**src/rtl/alu_wide_sequencer.sv**
```systemverilog
// Issues a WORDS x 32-bit operation to a 32-bit combinational ALU, one word per cycle, LSW first.
// Optional: define ALU_SEQ_PERF_CNT_EN to add the ops_done_cnt completed-response counter.
module alu_wide_sequencer #(
  parameter int unsigned WORDS = 4
) (
  input  logic                  clk,
  input  logic                  rst_n,
  input  logic                  req_valid,
  output logic                  req_ready,
  input  logic [2:0]            req_op,
  input  logic                  req_cin,
  input  logic [32*WORDS-1:0]   req_a,
  input  logic [32*WORDS-1:0]   req_b,
  output logic                  rsp_valid,
  input  logic                  rsp_ready,
  output logic [32*WORDS-1:0]   rsp_result,
  output logic                  rsp_zero,
  output logic                  rsp_sign,
  output logic                  rsp_carry,
  output logic                  rsp_ovf,
  output logic                  rsp_illegal,
  output logic [31:0]           alu_a,
  output logic [31:0]           alu_b,
  output logic [5:0]            alu_opcode,
  output logic                  alu_cin,
  input  logic [31:0]           alu_result,
  input  logic                  alu_zero,
  input  logic                  alu_sign,
  input  logic                  alu_carry,
  input  logic                  alu_ovf
`ifdef ALU_SEQ_PERF_CNT_EN
  ,
  output logic [15:0]           ops_done_cnt
`endif
);

  localparam int unsigned DW    = 32 * WORDS;
  localparam int unsigned IDX_W = (WORDS > 1) ? $clog2(WORDS) : 1;

  localparam logic [2:0] OP_ADD  = 3'b000;
  localparam logic [2:0] OP_SUB  = 3'b001;
  localparam logic [2:0] OP_CMP  = 3'b010;
  localparam logic [2:0] OP_AND  = 3'b011;
  localparam logic [2:0] OP_OR   = 3'b100;
  localparam logic [2:0] OP_XOR  = 3'b101;
  localparam logic [2:0] OP_ADDC = 3'b110;
  localparam logic [2:0] OP_RSV  = 3'b111;

  localparam logic [5:0] ALU_ADD = 6'b000000;
  localparam logic [5:0] ALU_ADC = 6'b000001;
  localparam logic [5:0] ALU_SUB = 6'b000010;
  localparam logic [5:0] ALU_SBC = 6'b000011;
  localparam logic [5:0] ALU_AND = 6'b001000;
  localparam logic [5:0] ALU_OR  = 6'b001001;
  localparam logic [5:0] ALU_XOR = 6'b001010;
  localparam logic [5:0] ALU_NOP = 6'b111111;

  typedef enum logic [1:0] {IDLE, EXEC, RESP} state_t;

  // ALU opcode for one word; chained ops switch to the carry-in form above word 0
  function automatic logic [5:0] word_opcode(input logic [2:0] op, input logic first);
    case (op)
      OP_ADD:         return first ? ALU_ADD : ALU_ADC;
      OP_ADDC:        return ALU_ADC;
      OP_SUB, OP_CMP: return first ? ALU_SUB : ALU_SBC;
      OP_AND:         return ALU_AND;
      OP_OR:          return ALU_OR;
      OP_XOR:         return ALU_XOR;
      default:        return ALU_NOP;
    endcase
  endfunction

  state_t            state_q, state_d;
  logic [IDX_W-1:0]  idx_q, idx_d, idx_nxt;
  logic [2:0]        op_q, op_d;
  logic [DW-1:0]     a_q, a_d, b_q, b_d;
  logic              zacc_q, zacc_d;
  logic              req_ready_d, rsp_valid_d;
  logic [DW-1:0]     rsp_result_d;
  logic              rsp_zero_d, rsp_sign_d, rsp_carry_d, rsp_ovf_d, rsp_illegal_d;
  logic [31:0]       alu_a_d, alu_b_d;
  logic [5:0]        alu_opcode_d;
  logic              alu_cin_d;
  logic              is_rsv, is_arith;

  assign is_rsv   = (op_q == OP_RSV);
  assign is_arith = (op_q == OP_ADD) || (op_q == OP_ADDC) || (op_q == OP_SUB) || (op_q == OP_CMP);
  assign idx_nxt  = idx_q + IDX_W'(1);

  // Next-state and next-output logic; ALU-facing outputs are presented one word ahead
  always_comb begin
    state_d       = state_q;
    idx_d         = idx_q;
    op_d          = op_q;
    a_d           = a_q;
    b_d           = b_q;
    zacc_d        = zacc_q;
    req_ready_d   = req_ready;
    rsp_valid_d   = rsp_valid;
    rsp_result_d  = rsp_result;
    rsp_zero_d    = rsp_zero;
    rsp_sign_d    = rsp_sign;
    rsp_carry_d   = rsp_carry;
    rsp_ovf_d     = rsp_ovf;
    rsp_illegal_d = rsp_illegal;
    alu_a_d       = alu_a;
    alu_b_d       = alu_b;
    alu_opcode_d  = alu_opcode;
    alu_cin_d     = alu_cin;

    case (state_q)
      IDLE: begin
        if (req_valid) begin
          state_d       = EXEC;
          op_d          = req_op;
          a_d           = req_a;
          b_d           = req_b;
          idx_d         = '0;
          zacc_d        = 1'b1;
          req_ready_d   = 1'b0;
          rsp_result_d  = '0;
          rsp_zero_d    = 1'b0;
          rsp_sign_d    = 1'b0;
          rsp_carry_d   = 1'b0;
          rsp_ovf_d     = 1'b0;
          rsp_illegal_d = 1'b0;
          alu_a_d       = req_a[31:0];
          alu_b_d       = req_b[31:0];
          alu_opcode_d  = word_opcode(req_op, 1'b1);
          alu_cin_d     = (req_op == OP_ADDC) && req_cin;
        end
      end

      EXEC: begin
        zacc_d = zacc_q & alu_zero;
        if (op_q != OP_CMP && !is_rsv)
          rsp_result_d[32*32'(idx_q) +: 32] = alu_result;
        if (idx_q == IDX_W'(WORDS - 1)) begin
          state_d       = RESP;
          rsp_valid_d   = 1'b1;
          rsp_zero_d    = is_rsv || (zacc_q && alu_zero);
          rsp_sign_d    = !is_rsv && alu_sign;
          rsp_carry_d   = is_arith && alu_carry;
          rsp_ovf_d     = is_arith && alu_ovf;
          rsp_illegal_d = is_rsv;
          alu_a_d       = '0;
          alu_b_d       = '0;
          alu_opcode_d  = ALU_NOP;
          alu_cin_d     = 1'b0;
        end else begin
          idx_d         = idx_nxt;
          alu_a_d       = a_q[32*32'(idx_nxt) +: 32];
          alu_b_d       = b_q[32*32'(idx_nxt) +: 32];
          alu_opcode_d  = word_opcode(op_q, 1'b0);
          alu_cin_d     = alu_carry;
        end
      end

      RESP: begin
        if (rsp_ready) begin
          state_d     = IDLE;
          rsp_valid_d = 1'b0;
          req_ready_d = 1'b1;
        end
      end

      default: state_d = IDLE;
    endcase
  end

  always_ff @(posedge clk or negedge rst_n) begin
    if (!rst_n) begin
      state_q     <= IDLE;
      idx_q       <= '0;
      op_q        <= '0;
      a_q         <= '0;
      b_q         <= '0;
      zacc_q      <= 1'b0;
      req_ready   <= 1'b1;
      rsp_valid   <= 1'b0;
      rsp_result  <= '0;
      rsp_zero    <= 1'b0;
      rsp_sign    <= 1'b0;
      rsp_carry   <= 1'b0;
      rsp_ovf     <= 1'b0;
      rsp_illegal <= 1'b0;
      alu_a       <= '0;
      alu_b       <= '0;
      alu_opcode  <= ALU_NOP;
      alu_cin     <= 1'b0;
    end else begin
      state_q     <= state_d;
      idx_q       <= idx_d;
      op_q        <= op_d;
      a_q         <= a_d;
      b_q         <= b_d;
      zacc_q      <= zacc_d;
      req_ready   <= req_ready_d;
      rsp_valid   <= rsp_valid_d;
      rsp_result  <= rsp_result_d;
      rsp_zero    <= rsp_zero_d;
      rsp_sign    <= rsp_sign_d;
      rsp_carry   <= rsp_carry_d;
      rsp_ovf     <= rsp_ovf_d;
      rsp_illegal <= rsp_illegal_d;
      alu_a       <= alu_a_d;
      alu_b       <= alu_b_d;
      alu_opcode  <= alu_opcode_d;
      alu_cin     <= alu_cin_d;
    end
  end

`ifdef ALU_SEQ_PERF_CNT_EN
  // Completed responses, including reserved ops; wraps naturally at 16 bits
  always_ff @(posedge clk or negedge rst_n) begin
    if (!rst_n)
      ops_done_cnt <= '0;
    else if (rsp_valid && rsp_ready)
      ops_done_cnt <= ops_done_cnt + 16'd1;
  end
`endif

endmodule

```
**config.mk**
```make
export PLATFORM = asap7
export DESIGN_NAME = alu_wide_sequencer
export DESIGN_NICKNAME = d
export VERILOG_FILES = /design/src/rtl/alu_wide_sequencer.sv
export SDC_FILE = /design/constraint.sdc
export NUM_CORES = 1
export LEC_CHECK = 0
export BUFFER_PORTS_ARGS = -buffer_cell BUFx2_ASAP7_75t_R
export CAP_MARGIN = 0
export CORE_ASPECT_RATIO = 0.7
export CORE_UTILIZATION = 35
export CORNER = BC
export DETAILED_ROUTE_END_ITERATION = 10
export SKIP_CTS_REPAIR_TIMING = 1
export SLEW_MARGIN = 20
export SYNTH_ARGS = -nofsm -noshare
export SYNTH_HDL_FRONTEND = slang
export SYNTH_SLANG_ARGS = --single-unit
```
**constraint.sdc**
```tcl
# times in ps, capacitances in fF
create_clock -name clk -period 180 [get_ports clk]
set_input_delay 18 -clock clk [delete_from_list [all_inputs] [get_ports clk]]
set_output_delay 18 -clock clk [all_outputs]
set_load 1 [all_outputs]
```
==> flow_metrics.tcl <==
set metrics [dict create \
    diodes 0 \
    start_kind "register" \
    grt_usage_pct 10.1 \
    finalCritPeriodShare_pct 117 \
    vias 24072 \
    crit_fanout 32 \
    route.m3.wl_um 4000 \
    start_util_pct 35.4 \
    cp-startpoint "op_q[2]" \
    finalWorstSetupSlack_ps -31.4 \
    criticalPathCategory "register to register" \
    drv_slew 0 \
    synth_cells 1805 \
    rrSetupSlack_ps -31 \
    io_buffers 505 \
    crit_required_ps 238 \
    die_h_um 25.5 \
    fill_cells 3848 \
    cts.reportedPaths.clkPinSlew_ps 17 \
    crit_buf_inv 0 \
    slowest_delay_ps 45 \
    worst_slew_pin_slew_ps 142 \
    critPathTopFamily "simple AND/OR/NAND/NOR gates" \
    cp_data_arrival_time_ps 269 \
    cts_tree "done" \
    wl_m4_um 977 \
    drt-m2-wl_um 2970 \
    gp_congestion 0.569 \
    num_io_pins 506 \
    rsz0062_at_grt "yes" \
    first_pass_iters 4 \
    r2r_end "rsp_result[119]" \
    ys_seq_area_share_pct 55.6 \
    synth_common_cells "404 x DFFASRHQNx1, 271 x AO21x1, 268 x INVx1, 257 x NOR2x1, 131 x AO32x1" \
    top_layer "M5" \
    p_leak_nw 185 \
    grt_pass1_vias 19320 \
    netlist.area_leader.share_pct 55.6 \
    dpl.hpwl_um 6010 \
    synth_area_leaders "DFFASRHQNx1 56%, AO21x1 8.6%, NOR2x1 8.2%" \
    syn_area_um2 276 \
    powerDensity_nw_per_um2 47300 \
    p_int_mw 11.8 \
    cts.path.max_buffers 3 \
    yosysWarnings 1 \
    dp_slack_ps -15.7 \
    timing.fmax_mhz 4730 \
    critical_path.slowest_cell "DFFASRHQNx1" \
    clock_latency_ps 75 \
    ir_drop_mv 13.2 \
    crit_chain "XOR2x2 > OR3x2 > NAND2x2 > OR2x6 > AO32x1" \
    async_flop_share_pct 100 \
    synth_most_common_cell "DFFASRHQNx1" \
    period_minus_slack_ps 211 \
    setup_viol 390 \
    grt_max_degree 77 \
    ys_types 32 \
    hold_viol_final 262 \
    die_w_um 35.5 \
    max_cap_violations 0 \
    reg2reg_depth 5 \
    synth-main-ff-cell "DFFASRHQNx1" \
    root_buffer "BUFx8" \
    via_per_inst 6.76 \
    drc_errors 0 \
    clkPwrFrac_pct 14.0 \
    cts_buffers 22 \
    min_path_type "input port to register" \
    drtAntennaViolNets 0 \
    power_frac_comb_pct 51.9 \
    r2r-start "op_q[2]" \
    whs_ps -27.1 \
    grt_pass1_wl_um 11500 \
    wirelength_um 8330 \
    grt_overflow_total 0 \
    drt_iter0_drc 672 \
    slew_headroom_pct 55.7 \
    h-tree-depth 1 \
    crit_path_end "rsp_result[119]" \
    synth_top_cell_by_area "DFFASRHQNx1" \
    rows 86 \
    worst-path-stages 5 \
    status "finished with violations" \
    synth-seq-cells 404 \
    dieArea_um2 905 \
    clock_skew_ps 9.86 \
    avgSynthCellArea_um2 0.153 \
    area_delta_synth_final_pct 43.4 \
    violations "hold timing, setup timing" \
    crit_path_end_kind "register" \
    clock-sinks 404 \
    netSwitchingFraction_pct 36.9 \
    seqPwrFrac_pct 34.1 \
    switching_power_mw 6.88 \
    nets 3630 \
    drive_gt1_share_pct 45.0 \
    core_area_um2 777 \
    post_drt_wl_per_cell_um 2.34 \
]
[sequential cells by signal (all words and copies together) (netlist names)]
name and cells:
a_q 96, alu_a 32, alu_b 32, alu_cin 1, alu_opcode 4, b_q 96
idx_q 2, op_q 3, req_ready 1, rsp_carry 1, rsp_illegal 1, rsp_ovf 1
rsp_result 128, rsp_sign 1, rsp_valid 1, rsp_zero 1, state_q 2, zacc_q 1
[stage by stage]
step | std cells | setup TNS, ps | utilization, % | power [mW] | cell area, µm²
detailed placement | 2920 | -2045 | 43.7 | 15.6 | 340
finish | 3562 | -5906 | 50.8 | 18.7 | 395
CTS | 2960 | -4176 | 45.0 | 18.2 | 350
floorplan | 2208 | -2168 | - | 13.3 | 294
global route | 3562 | -8197 | 50.8 | 19.3 | 395
global placement | 2920 | -1969 | 43.7 | 15.5 | 340
[per-layer routing]
| metal | global-route usage (%) | vias to the layer above |
|---|---|---|
| M6 | 0 | 0 |
| M7 | 0 | - |
| M5 | 2.33 | 0 |
| M3 | 20.2 | 1919 |
| M2 | 23.7 | 13069 |
| M1 | - | 8689 |
| M4 | 3.36 | 395 |
[power groups by stage]
stage,clock network (mW),logic [mW],registers [mW]
2_1_floorplan,0,6.99,6.34
3_3_place_gp,0,9.11,6.44
3_5_place_dp,0,9.18,6.45
4_1_cts,2.63,9.21,6.37
5_1_grt,2.72,10.1,6.44
6_report,2.61,9.69,6.36
[cell usage in the layout, fill, tap and decap left out, drive strengths merged]
cell,netlist,routed
AO221,7,7
AO21,274,274
OR3,12,12
AND5,1,1
AO32,131,131
AOI21,2,2
AND4,3,3
AND3,4,4
XOR2,1,1
OR2,2,2
DFFASRHQN,404,404
NAND2,67,67
OA21,69,69
OA211,60,60
NOR2,260,260
CKINVDC,0,2
XNOR2,2,2
OA22,58,58
BUF,152,1283
TIEHI,1,404
OAI21,11,11
AND2,11,11
AOI22,3,3
INV,270,275
[kinds of logic (layout without fill, tap and decap cells)]
family / after synthesis / after routing / share of synthesized area [%]
xor gates and xnor gates: 3 / 3 / 0.175
DFF: 404 / 404 / 55.6
other: 1 / 404 / 0.0159
AOI/OAI and AO/OA: 615 / 615 / 23.5
buffers and inverters: 422 / 1560 / 9.14
and+or+nand+nor: 360 / 360 / 11.6
[worst min-delay path by stage]
| stage | startpoint | end | slack (ps) | depth (start not counted) |
|---|---|---|---|---|
| 2_1_floorplan | rst_n | alu_opcode[0] | -8 | 0 |
| 3_3_place_gp | rst_n | alu_a[27] | 27 | 1 |
| 3_5_place_dp | rst_n | alu_a[27] | 26 | 1 |
| 4_1_cts | rst_n | alu_a[27] | -54 | 1 |
| 5_1_grt | req_b[20] | alu_b[20] | -30 | 3 |
| 6_report | req_a[2] | alu_a[2] | -27 | 3 |
[tightest hold or removal path, delay by kind of cell]
| family | cells | cell delay, ps |
|---|---|---|
| buffers and inverters | 1 | 10 |
| AOI/OAI and AO/OA | 2 | 30 |
[area by class of cell]
cell class	count	area (µm²)	area share, %
clock inverters	7	1.06	0.269
multi-input cells	978	97.4	24.6
well taps	216	6.30	1.59
clock buffers	33	8.68	2.20
repair buffers	1250	99.0	25.1
tie cells	404	17.7	4.47
inverters	270	11.9	3.01
flip-flops and latches	404	153	38.8
(Power assumes the default switching activity.)
